$ cat src/rtl/bus_responder.sv
// bus_responder: word-addressed 8-bit memory slave driven by level strobes.
// A fresh 0->1 edge on exactly one of rd/wr (while idle) starts an access.
// The access waits WAIT_CYC cycles, then completes with a one-cycle ready
// pulse. Reads keep data_out/data_oe driven until both strobes drop.
// Accesses at or above MEM_DEPTH complete with err alongside ready. Reads
// return 8'hFF and writes are dropped. Simultaneous rd/wr edges give an
// err pulse and no access.
//
// Ports:
//   clk      in   clock, rising edge
//   rst      in   synchronous active-high reset
//   rd, wr   in   level strobes, held for the whole access
//   addr     in   13-bit word address, sampled at request detection
//   data_in  in   write data, sampled on the edge leaving WR_COMMIT
//   data_out out  read data
//   data_oe  out  read data valid / bus drive enable
//   ready    out  one-cycle access-complete pulse
//   err      out  one-cycle illegal-access pulse
//
// state     | meaning
// ----------+---------------------------------------------------------
// IDLE      | waiting for a fresh strobe edge
// WAIT      | counting wait states; aborts if the active strobe drops
// RD_DRV    | read completes: ready, data_oe, data_out valid
// WR_COMMIT | write completes: ready, memory written on the leaving edge
// HOLD      | access done; wait for rd=0 and wr=0
module bus_responder #(
    parameter int MEM_DEPTH = 256,
    parameter int WAIT_CYC  = 2
) (
    input  logic        clk,
    input  logic        rst,
    input  logic        rd,
    input  logic        wr,
    input  logic [12:0] addr,
    input  logic [7:0]  data_in,
    output logic [7:0]  data_out,
    output logic        data_oe,
    output logic        ready,
    output logic        err
);

    localparam int          AW        = (MEM_DEPTH > 1) ? $clog2(MEM_DEPTH) : 1;
    localparam logic [13:0] DEPTH     = 14'(MEM_DEPTH);
    localparam logic [3:0]  WAIT_INIT = 4'(WAIT_CYC);

    typedef enum logic [2:0] {IDLE, WAIT, RD_DRV, WR_COMMIT, HOLD} state_t;

    state_t          state_q, state_d;
    logic [3:0]      cnt_q, cnt_d;
    logic            rd_prev_q, wr_prev_q;
    logic [AW-1:0]   idx_q, idx_d;
    logic            oor_q, oor_d;
    logic            acc_wr_q, acc_wr_d;
    logic            acc_rd_q, acc_rd_d;
    logic            coll_q, coll_d;
    logic [7:0]      data_out_q, data_out_d;

    logic [7:0]      mem [MEM_DEPTH];

    logic            rd_rise, wr_rise, addr_oor;
    logic [AW-1:0]   rd_idx;
    logic            rd_oor;
    logic [7:0]      rd_word;

    assign rd_rise  = rd & ~rd_prev_q;
    assign wr_rise  = wr & ~wr_prev_q;
    assign addr_oor = ({1'b0, addr} >= DEPTH);

    // With no wait states the read word is fetched on the detection edge
    // itself, before the address has been latched.
    always_comb begin
        rd_idx  = idx_q;
        rd_oor  = oor_q;
        if (state_q == IDLE) begin
            rd_idx = addr[AW-1:0];
            rd_oor = addr_oor;
        end
        rd_word = rd_oor ? 8'hFF : mem[rd_idx];
    end

    always_comb begin
        state_d    = state_q;
        cnt_d      = cnt_q;
        idx_d      = idx_q;
        oor_d      = oor_q;
        acc_wr_d   = acc_wr_q;
        acc_rd_d   = acc_rd_q;
        coll_d     = 1'b0;
        data_out_d = data_out_q;
        case (state_q)
            IDLE: begin
                if (rd_rise && wr_rise) begin
                    coll_d   = 1'b1;
                    acc_rd_d = 1'b0;
                    acc_wr_d = 1'b0;
                    state_d  = HOLD;
                end else if (rd_rise || wr_rise) begin
                    idx_d    = addr[AW-1:0];
                    oor_d    = addr_oor;
                    acc_wr_d = wr_rise;
                    acc_rd_d = rd_rise;
                    if (WAIT_CYC == 0) begin
                        if (wr_rise) begin
                            state_d = WR_COMMIT;
                        end else begin
                            state_d    = RD_DRV;
                            data_out_d = rd_word;
                        end
                    end else begin
                        cnt_d   = WAIT_INIT;
                        state_d = WAIT;
                    end
                end
            end
            WAIT: begin
                if (acc_wr_q ? !wr : !rd) begin
                    cnt_d   = 4'd0;
                    state_d = IDLE;
                end else if (cnt_q <= 4'd1) begin
                    cnt_d = 4'd0;
                    if (acc_wr_q) begin
                        state_d = WR_COMMIT;
                    end else begin
                        state_d    = RD_DRV;
                        data_out_d = rd_word;
                    end
                end else begin
                    cnt_d = cnt_q - 4'd1;
                end
            end
            RD_DRV, WR_COMMIT: state_d = HOLD;
            HOLD: begin
                if (!rd && !wr) state_d = IDLE;
            end
            default: state_d = IDLE;
        endcase
    end

    always_ff @(posedge clk) begin
        if (rst) begin
            state_q    <= IDLE;
            cnt_q      <= 4'd0;
            rd_prev_q  <= 1'b1;
            wr_prev_q  <= 1'b1;
            idx_q      <= '0;
            oor_q      <= 1'b0;
            acc_wr_q   <= 1'b0;
            acc_rd_q   <= 1'b0;
            coll_q     <= 1'b0;
            data_out_q <= 8'h00;
        end else begin
            state_q    <= state_d;
            cnt_q      <= cnt_d;
            rd_prev_q  <= rd;
            wr_prev_q  <= wr;
            idx_q      <= idx_d;
            oor_q      <= oor_d;
            acc_wr_q   <= acc_wr_d;
            acc_rd_q   <= acc_rd_d;
            coll_q     <= coll_d;
            data_out_q <= data_out_d;
        end
    end

    // Memory is never cleared; reset only blocks a commit on the same edge.
    always_ff @(posedge clk) begin
        if (!rst && state_q == WR_COMMIT && !oor_q) begin
            mem[idx_q] <= data_in;
        end
    end

    assign ready    = (state_q == RD_DRV) || (state_q == WR_COMMIT);
    assign err      = (ready && oor_q) || coll_q;
    assign data_oe  = (state_q == RD_DRV) || (state_q == HOLD && acc_rd_q);
    assign data_out = data_out_q;

endmodule

$ cat config.mk
export PLATFORM = ihp-sg13g2
export DESIGN_NAME = bus_responder
export DESIGN_NICKNAME = d
export VERILOG_FILES = /design/src/rtl/bus_responder.sv
export SDC_FILE = /design/constraint.sdc
export NUM_CORES = 2
export LEC_CHECK = 0
export ABC_AREA = 1
export BUFFER_PORTS_ARGS = -buffer_cell sg13g2_buf_2
export CORE_MARGIN = 22
export CORE_UTILIZATION = 30
export CTS_BUF_LIST = sg13g2_buf_8
export DETAILED_ROUTE_END_ITERATION = 7
export GPL_ROUTABILITY_DRIVEN = 0
export PLACE_DENSITY_LB_ADDON = 0.12
export SLEW_MARGIN = 20
export SYNTH_ARGS = -nofsm -noshare
export SYNTH_HDL_FRONTEND = slang
export SYNTH_SLANG_ARGS = --single-unit
$ cat constraint.sdc
create_clock -name clk -period 1.7 [get_ports clk]
set_input_delay 0.34 -clock clk [delete_from_list [all_inputs] [get_ports clk]]
set_output_delay 0.34 -clock clk [all_outputs]
set_load 0.05 [all_outputs]
==> results.ini <==
[power]
p_leak_nw=26370
p_per_area_nw_per_um2=476.7
p_total_w=0.1150
peakVddDrop_uv=33040

[sta]
worst_pin_slew_ps=425.0
period_share_pct=152.3
skew_ps=29.05
drv_fanout=4
slew_headroom_pct=83.05
finalHoldViolations=0
finalMaxSlewViolations=0
fin_crit_ps=2590
setup_violations=425
rsz0062_at_grt=true
fmax_mhz=386.1
setup_ws_ps=-889.9

[drt]
via_per_inst=5.519
wl_per_cell_um=32.24
drt_pass1_iterations=5
post-route-drc-count=0
dr_wl_metal4_um=7179
ant_nets=0
wl_metal2_um=255100
drtIter0Drc=3959
wl_metal3_um=254100
routed_wl_um=516500
vias=88423

[clock_tree]
clk_pin_slew_worst_paths_ps=40
cts.htree.levels=6
clock_sinks=2077
cts_root_buffer=buf_8
cts_made_buffers=330
cts.path.max_buffers=4
clock_latency_ps=600
cts_tree=built

[place]
io_buffers=35
placedCellCount=15496
place_hpwl_um=400000

[global_route]
grt_max_degree=17
antenna_found_initial=6
grtUsageTotal_pct=8.965
grt_pass1_wl_um=730400
grt.overflow.total=0
grt_pass1_vias=92007

[setup_path]
path_cells=nor2_2 > buf_8 > nand2_2 > nand2_2 > nand2_2 > buf_16 > buf_8 > buf_8 > buf_8 > buf_8 > buf_2 > a21oi_1 > o21ai_1 > nand3_1 > nand3_1 > nand3_1 > nand3_1 > nand3_1 > buf_8 > nand3_1 > nor2b_2 > nor2b_2
arrival_ps=3070
start_kind=flop
required_ps=2180
cp_slowest_stage_delay_ps=230
crit_fanout=7
critPathSlowestCell=nand3_1
cp-end-kind=flop
rr_worst_depth=22
path_class=flop to flop

[cells_and_area]
final_cell_count_no_fill=16022
syn_to_final_growth_pct=24.94
multi_input_area_um2=72010
final_common_cell=nand2_1
ff_latch_area_um2=101800
fin_nets=15980
layout_common_cells=nand2_1, o21ai_1, tiehi
drive_gt1_share_pct=15.90
utilization_pct=37.54
nFillCells=41263

[floorplanning]
core_um2=642800
row_count=212
taps=0
die_area_um2=716200
die_x_um=846.3
die_h_um=846.3
start_util_pct=30.04
pin_count=36

[synth]
yosysWarnings=1
ys_types=32
avgSynthCellArea_um2=15.92
ys_ff_latch=2077
ys_seq_area_share_pct=52.69
synth_cells=12127
syn_area_um2=193100

[hold_path]
hp-class=input pin to flop
min_path_cells=5

[status]
status=finished with violations
violations=max-fanout violations, negative setup slack

[run]
drv_cap=0

## per-stage QoR
stage	hold WS, ps	area [µm²]	setup TNS, ps	setup slack, ps
2_1_floorplan	257.0	208200	0	21.10
3_3_place_gp	273.4	222800	-163890	-1190
3_5_place_dp	275.0	222900	-188120	-1233
4_1_cts	10.19	238600	-54570	-918.3
5_1_grt	8.513	241300	-274890	-1030
6_report	207.9	241300	-18470	-889.9
## Yosys cell counts, drive strengths merged
cell type     n  area [µm²]
a221oi        3       43.55
nor4          5       65.32
xor2          1       14.52
xnor2         1       14.52
nor3         16       145.2
and2          1       9.072
nor2b        11       132.5
dfrbpq     2077      101700
a21oi       366        3326
nand2      2852       20750
a22oi         1       10.85
buf        1296       18450
nand3      1590       14420
inv         384        2105
or3           1       12.70
nand3b        1       12.70
nor2         76       580.6
o21ai      2429       22040
nand2b     1011        9172
tiehi         1       7.258
a21o          4       50.80
## worst max-delay path, delay by kind of cell, from the launching register on
family | cells | cell delay, ps
flip-flops | 1 | 190
buffers and inverters | 8 | 770
AND/OR/NAND/NOR | 12 | 1410
AO/OA/AOI/OAI | 2 | 130
## sequential cells by signal (all words and copies together) (netlist names)
signal and count:
coll_q 1, oor_q 1, data_out 8, idx_q 8, acc_rd_q 1, rd_prev_q 1, cnt_q 4, wr_prev_q 1
acc_wr_q 1, state_q 3, mem 2048
## cell families (layout without fill, tap and decap cells)
group           Yosys count  in the layout  synth area share [%]
other cells               1           2080              0.003758
xor+xnor                  2              2               0.01503
compound gates         2803           2803                 13.19
simple gates           5564           5564                 23.46
buf+inv                1680           3496                 10.64
flops                  2077           2077                 52.69
## per-layer routing
| layer | track usage, % | part of all wire [%] | up-vias |
|---|---|---|---|
| Metal1 | - | - | 47395 |
| Metal2 | 19.64 | 49 | 40156 |
| Metal3 | 16.39 | 49 | 864 |
| Metal4 | 0.05488 | 1.4 | 8 |
| Metal5 | 0 | 0.021 | - |
## timing repair
action                                  4_1_cts  5_1_grt
endpoints found under the setup margin     1954     2045
hold buffers                                 18        1
hold endpoints to repair                     23        3
setup buffers                                77       56
pin swaps                                    91      125
resized for setup                           709      277
## report_power, final
group,switching [W],internal (W)
Sequential,0.0000503,0.0661
Combinational,0.0106,0.00734
Clock,0.0140,0.0168
Total,0.0247,0.0903
## worst paths after layout
check	from	to	slack [ps]
worst min-delay path	data_in[6]	mem[34][6]	210
worst min register to register	mem[195][6]	mem[195][6]	280
worst max register to register	state_q[1]	data_out[0]	-890
worst max-delay path	state_q[1]	data_out[0]	-890
## cell type report
class	instances	share of cell area, %
clock buffers	389	3.803
diodes	3	0.006768
repair buffers	2716	17.03
clock inverters	7	0.01880
flip-flops and latches	2077	42.18
tie cells	2077	6.248
multi-input cells	8369	29.85
inverters	384	0.8731
Note: power is estimated with default switching activity, not from simulation.
